File: config.mk
export PLATFORM = asap7
export DESIGN_NAME = noc_local_ni
export DESIGN_NICKNAME = d
export VERILOG_FILES = /design/src/rtl/noc_local_ni.sv
export SDC_FILE = /design/constraint.sdc
export NUM_CORES = 1
export LEC_CHECK = 0
export BUFFER_PORTS_ARGS = -buffer_cell BUFx2_ASAP7_75t_R
export CORE_MARGIN = 1
export CORE_UTILIZATION = 45
export CORNER = BC
export DETAILED_ROUTE_END_ITERATION = 7
export PLACE_DENSITY = 0.62
export SLEW_MARGIN = 0
export SYNTH_ARGS = -nofsm -noshare
export SYNTH_HDL_FRONTEND = slang
export SYNTH_SLANG_ARGS = --single-unit
File: constraint.sdc
# times in ps, capacitances in fF
create_clock -name clk -period 290 [get_ports clk]
set_input_delay 29 -clock clk [delete_from_list [all_inputs] [get_ports clk]]
set_output_delay 29 -clock clk [all_outputs]
set_load 2 [all_outputs]
File: src/rtl/noc_local_ni.sv
// Local network interface between a processing element and one NoC router port.
// Injection: PE requests become 16-bit flits {payload, dst, 1'b1}. They are queued
// and written to the router's local input FIFO under full/almost-full flow control.
// Ejection: flits from the router's local output go into a first-word-fall-through
// FIFO. The FIFO returns full/almost-full to the router and hands payloads to the
// PE through a valid/ready handshake.
module noc_local_ni #(
    parameter logic [1:0] LOCAL_IP  = 2'b00,
    parameter int         INJ_DEPTH = 4,
    parameter int         EJ_DEPTH  = 8
) (
    input  logic        clk,
    input  logic        reset,

    input  logic        inj_valid,
    output logic        inj_ready,
    input  logic [1:0]  inj_dst,
    input  logic [12:0] inj_payload,

    output logic        ni_write,
    output logic [15:0] ni_data,
    input  logic        rtr_full,
    input  logic        rtr_almost_full,

    input  logic        rtr_write,
    input  logic [15:0] rtr_data,
    output logic        ni_full,
    output logic        ni_almost_full,

    output logic        ej_valid,
    input  logic        ej_ready,
    output logic [12:0] ej_payload,
    output logic        ej_misroute,

    output logic        overflow,
    output logic [15:0] inj_count,
    output logic [15:0] ej_count
);

    localparam int INJ_AW = $clog2(INJ_DEPTH);
    localparam int INJ_CW = INJ_AW + 1;
    localparam int EJ_AW  = $clog2(EJ_DEPTH);
    localparam int EJ_CW  = EJ_AW + 1;

    localparam logic [INJ_AW-1:0] INJ_PTR_ONE = INJ_AW'(1);
    localparam logic [INJ_CW-1:0] INJ_CNT_ONE = INJ_CW'(1);
    localparam logic [INJ_CW-1:0] INJ_FULL    = INJ_CW'(INJ_DEPTH);
    localparam logic [EJ_AW-1:0]  EJ_PTR_ONE  = EJ_AW'(1);
    localparam logic [EJ_CW-1:0]  EJ_CNT_ONE  = EJ_CW'(1);
    localparam logic [EJ_CW-1:0]  EJ_FULL     = EJ_CW'(EJ_DEPTH);
    // Two slots of headroom cover writes already in flight in the router's
    // registered output stage when almost-full is seen.
    localparam logic [EJ_CW-1:0]  EJ_AFULL    = EJ_CW'(EJ_DEPTH - 2);

    // ------------------------------------------------------------------
    // Injection queue
    // ------------------------------------------------------------------
    logic [15:0]       injMem [INJ_DEPTH];
    logic [INJ_AW-1:0] injWrPtr;
    logic [INJ_AW-1:0] injRdPtr;
    logic [INJ_CW-1:0] injCount;
    logic [15:0]       injFlit;
    logic              injEnq;
    logic              injIssue;
    logic              sendAble;
    logic              vld_p1;
    logic [15:0]       flit_p1;
    logic [15:0]       injCountReg;

    assign injFlit   = {inj_payload, inj_dst, 1'b1};
    assign inj_ready = (injCount != INJ_FULL);
    assign injEnq    = inj_valid & inj_ready;
    assign injIssue  = sendAble & (injCount != '0);

    // Injection storage: data only, so it is not reset.
    always_ff @(posedge clk) begin
        if (injEnq) begin
            injMem[injWrPtr] <= injFlit;
        end
    end

    // Injection pointers and occupancy. Enqueue and issue in the same cycle leave the count unchanged.
    always_ff @(posedge clk) begin
        if (reset) begin
            injWrPtr <= '0;
            injRdPtr <= '0;
            injCount <= '0;
        end else begin
            if (injEnq) begin
                injWrPtr <= injWrPtr + INJ_PTR_ONE;
            end
            if (injIssue) begin
                injRdPtr <= injRdPtr + INJ_PTR_ONE;
            end
            case ({injEnq, injIssue})
                2'b10:   injCount <= injCount + INJ_CNT_ONE;
                2'b01:   injCount <= injCount - INJ_CNT_ONE;
                default: injCount <= injCount;
            endcase
        end
    end

    // Send permission. It drops for one cycle when the router nears full while we are writing.
    always_ff @(posedge clk) begin
        if (reset) begin
            sendAble <= 1'b0;
        end else begin
            sendAble <= !((rtr_almost_full & vld_p1) | rtr_full);
        end
    end

    // Registered router write port. ni_data is held at zero whenever no flit is written.
    always_ff @(posedge clk) begin
        if (reset) begin
            vld_p1  <= 1'b0;
            flit_p1 <= '0;
        end else begin
            vld_p1  <= injIssue;
            flit_p1 <= injIssue ? injMem[injRdPtr] : 16'h0000;
        end
    end

    // Injected flit counter. It wraps modulo 2^16.
    always_ff @(posedge clk) begin
        if (reset) begin
            injCountReg <= '0;
        end else if (vld_p1) begin
            injCountReg <= injCountReg + 16'd1;
        end
    end

    assign ni_write  = vld_p1;
    assign ni_data   = flit_p1;
    assign inj_count = injCountReg;

    // ------------------------------------------------------------------
    // Ejection FIFO (first-word-fall-through)
    // ------------------------------------------------------------------
    // The valid bit is implied by acceptance, so only bits [15:1] are stored.
    logic [15:1]      ejMem [EJ_DEPTH];
    logic [EJ_AW-1:0] ejWrPtr;
    logic [EJ_AW-1:0] ejRdPtr;
    logic [EJ_CW-1:0] ejCount;
    logic [15:1]      ejHead;
    logic             ejNotEmpty;
    logic             ejPush;
    logic             ejPop;
    logic             ejAccept;
    logic             ejDrop;
    logic             overflowReg;
    logic [15:0]      ejCountReg;

    assign ejNotEmpty = (ejCount != '0);
    assign ejPush     = rtr_write & rtr_data[0];
    assign ejPop      = ejNotEmpty & ej_ready;
    // A full FIFO still accepts a flit when the PE frees a slot in the same cycle.
    assign ejAccept   = ejPush & ((ejCount != EJ_FULL) | ejPop);
    assign ejDrop     = ejPush & ~ejAccept;

    // Ejection storage: data only, so it is not reset.
    always_ff @(posedge clk) begin
        if (ejAccept) begin
            ejMem[ejWrPtr] <= rtr_data[15:1];
        end
    end

    // Ejection pointers and occupancy.
    always_ff @(posedge clk) begin
        if (reset) begin
            ejWrPtr <= '0;
            ejRdPtr <= '0;
            ejCount <= '0;
        end else begin
            if (ejAccept) begin
                ejWrPtr <= ejWrPtr + EJ_PTR_ONE;
            end
            if (ejPop) begin
                ejRdPtr <= ejRdPtr + EJ_PTR_ONE;
            end
            case ({ejAccept, ejPop})
                2'b10:   ejCount <= ejCount + EJ_CNT_ONE;
                2'b01:   ejCount <= ejCount - EJ_CNT_ONE;
                default: ejCount <= ejCount;
            endcase
        end
    end

    // Sticky drop flag and the accepted-flit counter.
    always_ff @(posedge clk) begin
        if (reset) begin
            overflowReg <= 1'b0;
            ejCountReg  <= '0;
        end else begin
            if (ejDrop) begin
                overflowReg <= 1'b1;
            end
            if (ejAccept) begin
                ejCountReg <= ejCountReg + 16'd1;
            end
        end
    end

    assign ejHead         = ejMem[ejRdPtr];
    assign ej_valid       = ejNotEmpty;
    assign ej_payload     = ejNotEmpty ? ejHead[15:3] : 13'h0000;
    assign ej_misroute    = ejNotEmpty & (ejHead[2:1] != LOCAL_IP);
    assign ni_full        = (ejCount == EJ_FULL);
    assign ni_almost_full = (ejCount >= EJ_AFULL);
    assign overflow       = overflowReg;
    assign ej_count       = ejCountReg;

endmodule

## Word level (Yosys, flattened, before mapping)

Memories as Yosys holds them, arrays and structs flattened. A register that Yosys moved wholly into a read port is not among the register bits.
Cells that the tools add are included.

| storage, ports and cells | value |
|---|---|
| memory bits (writable) | 180 |
| bits of input ports | 38 |
| memories kept | 2 |
| output and inout bits | 68 |
| register bits after elaboration | 68 |

| operators by class | value |
|---|---|
| equal/unequal tests | 7 |
| $lt $le $gt $ge | 1 |
| reduce and logical (&&, ||, !) cells | 7 |
| mux-type cells | 9 |
| bitwise logic cells | 12 |
| $add $sub $neg | 10 |

Memories:

| memory | depth | width | read ports | clocked after Yosys merged registers in | write ports | line | source |
|---|---|---|---|---|---|---|---|
| ejMem | 8 | 15 | 1 | 1 | 1 | 140 | `logic [15:1] ejMem [EJ_DEPTH];` |
| injMem | 4 | 15 | 1 | 1 | 1 | 58 | `logic [15:0] injMem [INJ_DEPTH];` |

Operators by type and width:

| kind | number |
|---|---|
| $add 16x1->16 const B | 2 |
| $mux 13 | 1 |
| $add 3x1->3 const B | 3 |
| $and 1x1->1 | 8 |
| $pmux 4 s2 | 1 |
| $mux 3 | 2 |
| $pmux 3 s2 | 1 |
| $reduce_bool 2->1 | 3 |
| $add 2x1->2 const B | 2 |
| $add 4x1->4 const B | 1 |
| $eq 2x1->1 const B | 2 |
| $eq 2x2->1 const B | 2 |
| $eq 4x4->1 const B | 1 |
| $ge 4x3->1 const B | 1 |
| $mux 1 | 4 |
| $ne 4x4->1 const B | 1 |
| $reduce_bool 4->1 | 1 |
| $sub 4x1->4 const B | 1 |
| $ne 3x3->1 const B | 1 |
| $reduce_bool 3->1 | 1 |
| $sub 3x1->3 const B | 1 |
| $not 1->1 | 2 |
| $or 1x1->1 | 2 |
| $reduce_or 2->1 | 1 |
| $logic_not 1->1 | 1 |

## Longest topological paths before layout

| depth | value |
|---|---|
| depth after elaboration | 6 |
| gate-level depth with buffers | 9 |
| gate-level depth less buffers | 7 |

## Least setup slack after synthesis

No wires, ideal clock.

| timing | value |
|---|---|
| path kind | register to register |
| start point | register ejCount[2] |
| end point | register ejCount[2] |
| data required time | 274.9 ps |
| setup slack | 55.6 ps |
| setup time | 15.1 ps |
| path buffers | 1 |
| data arrival time | 219.4 ps |
| stages on the path, launching flop included | 9 |
| clock period less this slack | 234.4 ps |
| cell sequence | DFFHQNx1 NAND3x1 OA211x2 BUFx2 FAx1 INVx1 AND4x1 OA31x2 OA21x2 |

| on the way | value |
|---|---|
| longest elaborated chain between the ends | 6 |
| elaborated cells between the ends (all ways) | 11 |
| classes of those cells | add/sub: 2; eq/ne: 3; mux: 1; bitwise: 3; reduce/logical: 2 |

Ends and longest elaborated chain:

| what | line | source |
|---|---|---|
| from (decl) | 143 | `logic [EJ_CW-1:0] ejCount;` |
| from (signal assigned) | 181 | `2'b10: ejCount <= ejCount + EJ_CNT_ONE;` |
| from (signal assigned) | 182 | `2'b01: ejCount <= ejCount - EJ_CNT_ONE;` |
| from (signal assigned) | 183 | `default: ejCount <= ejCount;` |
| $reduce_bool 4->1 | 153 | `assign ejNotEmpty = (ejCount != '0);` |
| $and 1x1->1 | 155 | `assign ejPop = ejNotEmpty & ej_ready;` |
| $or 1x1->1 | 157 | `assign ejAccept = ejPush & ((ejCount != EJ_FULL) \| ejPop);` |
| $and 1x1->1 | 157 |  |
| $eq 2x1->1 / $eq 2x2->1 (equally long branches) | 180 | `case ({ejAccept, ejPop})` |
| $pmux 4 s2 / $reduce_bool 2->1 (equally long branches) | -- |  |

Several ways; a longest one is shown, not always the timed one.
A chain may end at the register's enable or synchronous reset.

==> metrics.txt <==
status=finished clean; Storage cell area=73.2 um2; M2 wire length=about 1600 um; power per cell area=19800 nW/um2; row cnt=71; GRT Resource Usage Total=0.0960; crit share post-route=0.981; WP data required=261 ps; Worst Setup End Kind=output pin; P_leak=129 nW; # H-tree levels=1; area grow syn2layout=15.4%; DRT Pass-1 Iters=4; headroom to the max-slew limit=0.585; Post-Syn Instances=1389; vias per cell=roughly 7.3; setup TNS=0 ps; Setup Slack @ Placement=48.8 ps; Final Hold Viols=0; routed wl M4=around 330 um; Net Count, Synth=about 1.4k; DIE AREA=between 400 and 500 um2; CP arrival=around 260 ps; Fmax=3520 MHz; GPL Wtd Cong=approximately 0.54; commonest cells after routing, fill and taps aside=DFFHQNx1, INVx1, BUFx2; vias in the first global route=11.4k; core area=~370 um2; CTS Buf Count=31; Period minus WS final=approximately 280 ps; final slew viol count=0; Max FO, Critical Path=7; Worst Setup Path Type=flop to output pin; Die Span Y=between 20 and 25 um; filler cell count in the final layout=1963; I/O pin count=between 100 and 150; port bufs=105; Synth Area per Inst=approximately 0.12 um2; DRT Wirelength=between 3000 and 4000 um; # Max-Cap Violations=0; DPL Wire Length=2200 um; Avg WL per Cell=2.20 um; HP Class=primary input to flop; Final Setup Violations=0; largest net degree at the start of global routing=64; die width=21.4 um; CP Launch Type=flop; worst vdd ir=4.90 mV; Post-layout nets=1616; Iter 0 DRT Violations=roughly 220; worst setup margin=5.57 ps; M3 wire len=roughly 1800 um; CTS Sinks=251; Clock Skew=5.78 ps; Yosys warning count=1; worst-margin pin slew=133 ps; #FFs+latches synth=251; layout cell share with drive strength beyond 1=0.319; most common cell after layout, fill and taps aside=DFFHQNx1; Initial Utilization=0.455; ANT nets after route=0; highest routed metal layer=M5; Clk pin slew, worst setup/hold paths=~13 ps; Root Driver=BUFx4; RSZ-0062 raised after global routing=yes; total gr overflow=0; vias after detailed routing=around 13k; multi-input logic area=between 70 and 80 um2; Seq/Total Area, Yosys=0.434; CTS tree=done; Netlist cell types=35; Residual DRC=0; CTS Buffer Depth=3; Clk Latency, worst-skew pair=76 ps; diodes inserted=0; Worst Hold Slack=4.20 ps; synthesized area=approximately 170 um2; first-pass GRT wire length=5750 um
-- sequential cells by signal, summed over array words and instances (netlist names), named ones only --
signal	count
ejRdPtr	3
inj_count	16
ej_count	16
ni_write	1
ejWrPtr	3
ni_data	16
injWrPtr	2
ejCount	4
overflow	1
sendAble	1
ejMem	120
injRdPtr	2
injMem	60
injCount	3
-- path summary, 6_finish.rpt --
| path | start | end | slack (ps) | cells after the start |
|---|---|---|---|---|
| worst max-delay path | flop | ej_payload[0] | 6 | 7 |
| worst min-delay path | inj_valid | injCount[1]$_SDFFE_PP0P_ | 4 | 5 |
| worst max register to register | ejWrPtr[2]$_SDFFE_PP0P_ | ejMem[0][10]$_DFFE_PP_ | 45 | 6 |
| worst min register to register | ej_count[13]$_SDFFE_PP0P_ | ej_count[13]$_SDFFE_PP0P_ | 43 | 1 |
-- logic make-up after synthesis --
| family | synth area share |
|---|---|
| and+or+nand+nor | 0.235 |
| AOI/OAI and AO/OA | 0.214 |
| xor gates and xnor gates | 0.00951 |
| buffers and inverters | 0.106 |
| adders and majority gates | 0.00121 |
| DFF | 0.434 |
-- report_power, final --
group	total [mW]	internal [mW]	switching, mW
Clock	1.14	0.663	0.481
Combinational	1.01	0.529	0.485
Sequential	1.70	1.60	0.101
Total	3.86	2.79	1.07
-- synthesized netlist by cell type (all sizes together) --
cell type    n  area, um2
BUF         99       7.51
OA211      100       11.7
OR2          9      0.787
OAI21       15       1.75
OA221        1      0.233
NAND3        2      0.321
OA21        35       3.57
AOI21        2      0.233
OA31         1      0.219
FA           1      0.204
DFFHQN     251       73.2
AOI221       2      0.408
AO211        2      0.467
XOR2         4      0.642
OR4         12       1.22
AO31         1      0.233
NOR2        27       2.36
AND2        22       1.98
OR5          5      0.583
AND5         2      0.233
AOI211       7       1.22
NAND2      103       9.07
XNOR2        6      0.962
AND3       193       16.9
INV        237       10.4
OR3         58       5.07
NOR3         4      0.642
AND4         5      0.510
AO21       183       16.2
-- critical path: stages (launching register included) --
cell and delay, ps:
DFFHQNx2 47, BUFx6f 19, BUFx16f 19, NAND2x2 5, OA211x2 27, OR3x1 21, AND3x1 17, BUFx3 16
-- final cells by class --
| type | instances | share of cell area |
|---|---|---|
| inverter | 237 | 0.0534 |
| sequential | 251 | 0.376 |
| tap | 142 | 0.0213 |
| timing repair buffer | 254 | 0.109 |
| multi-input combinational | 802 | 0.399 |
| clock inverter | 1 | 0.000374 |
| clock buffer | 55 | 0.0404 |
-- repair_timing --
item	in CTS	in global routing
hold buffers	105	8
gates resized for setup	3	20
pin swaps	1	11
endpoints found under the setup margin	15	13
gates cloned	1	9
hold endpoints to repair	195	20
setup buffers	3	3
-- metrics by stage --
stage / cell area, um2 / utilization / total power [mW] / instances
floorplan: 169 / - / 2.47 / 1389
global placement: 175 / 0.473 / 2.60 / 1558
detailed placement: 175 / 0.473 / 2.60 / 1558
CTS: 192 / 0.517 / 3.78 / 1723
global route: 195 / 0.525 / 3.96 / 1742
finish: 195 / 0.525 / 3.86 / 1742
-- per-layer routing --
| layer | vias up | track usage |
|---|---|---|
| M1 | 5004 | - |
| M5 | 0 | 0.0152 |
| M4 | 94 | 0.0221 |
| M2 | 6969 | 0.234 |
| M6 | 0 | 0 |
| M3 | 633 | 0.194 |
| M7 | - | 0 |
(Power assumes the default switching activity.)
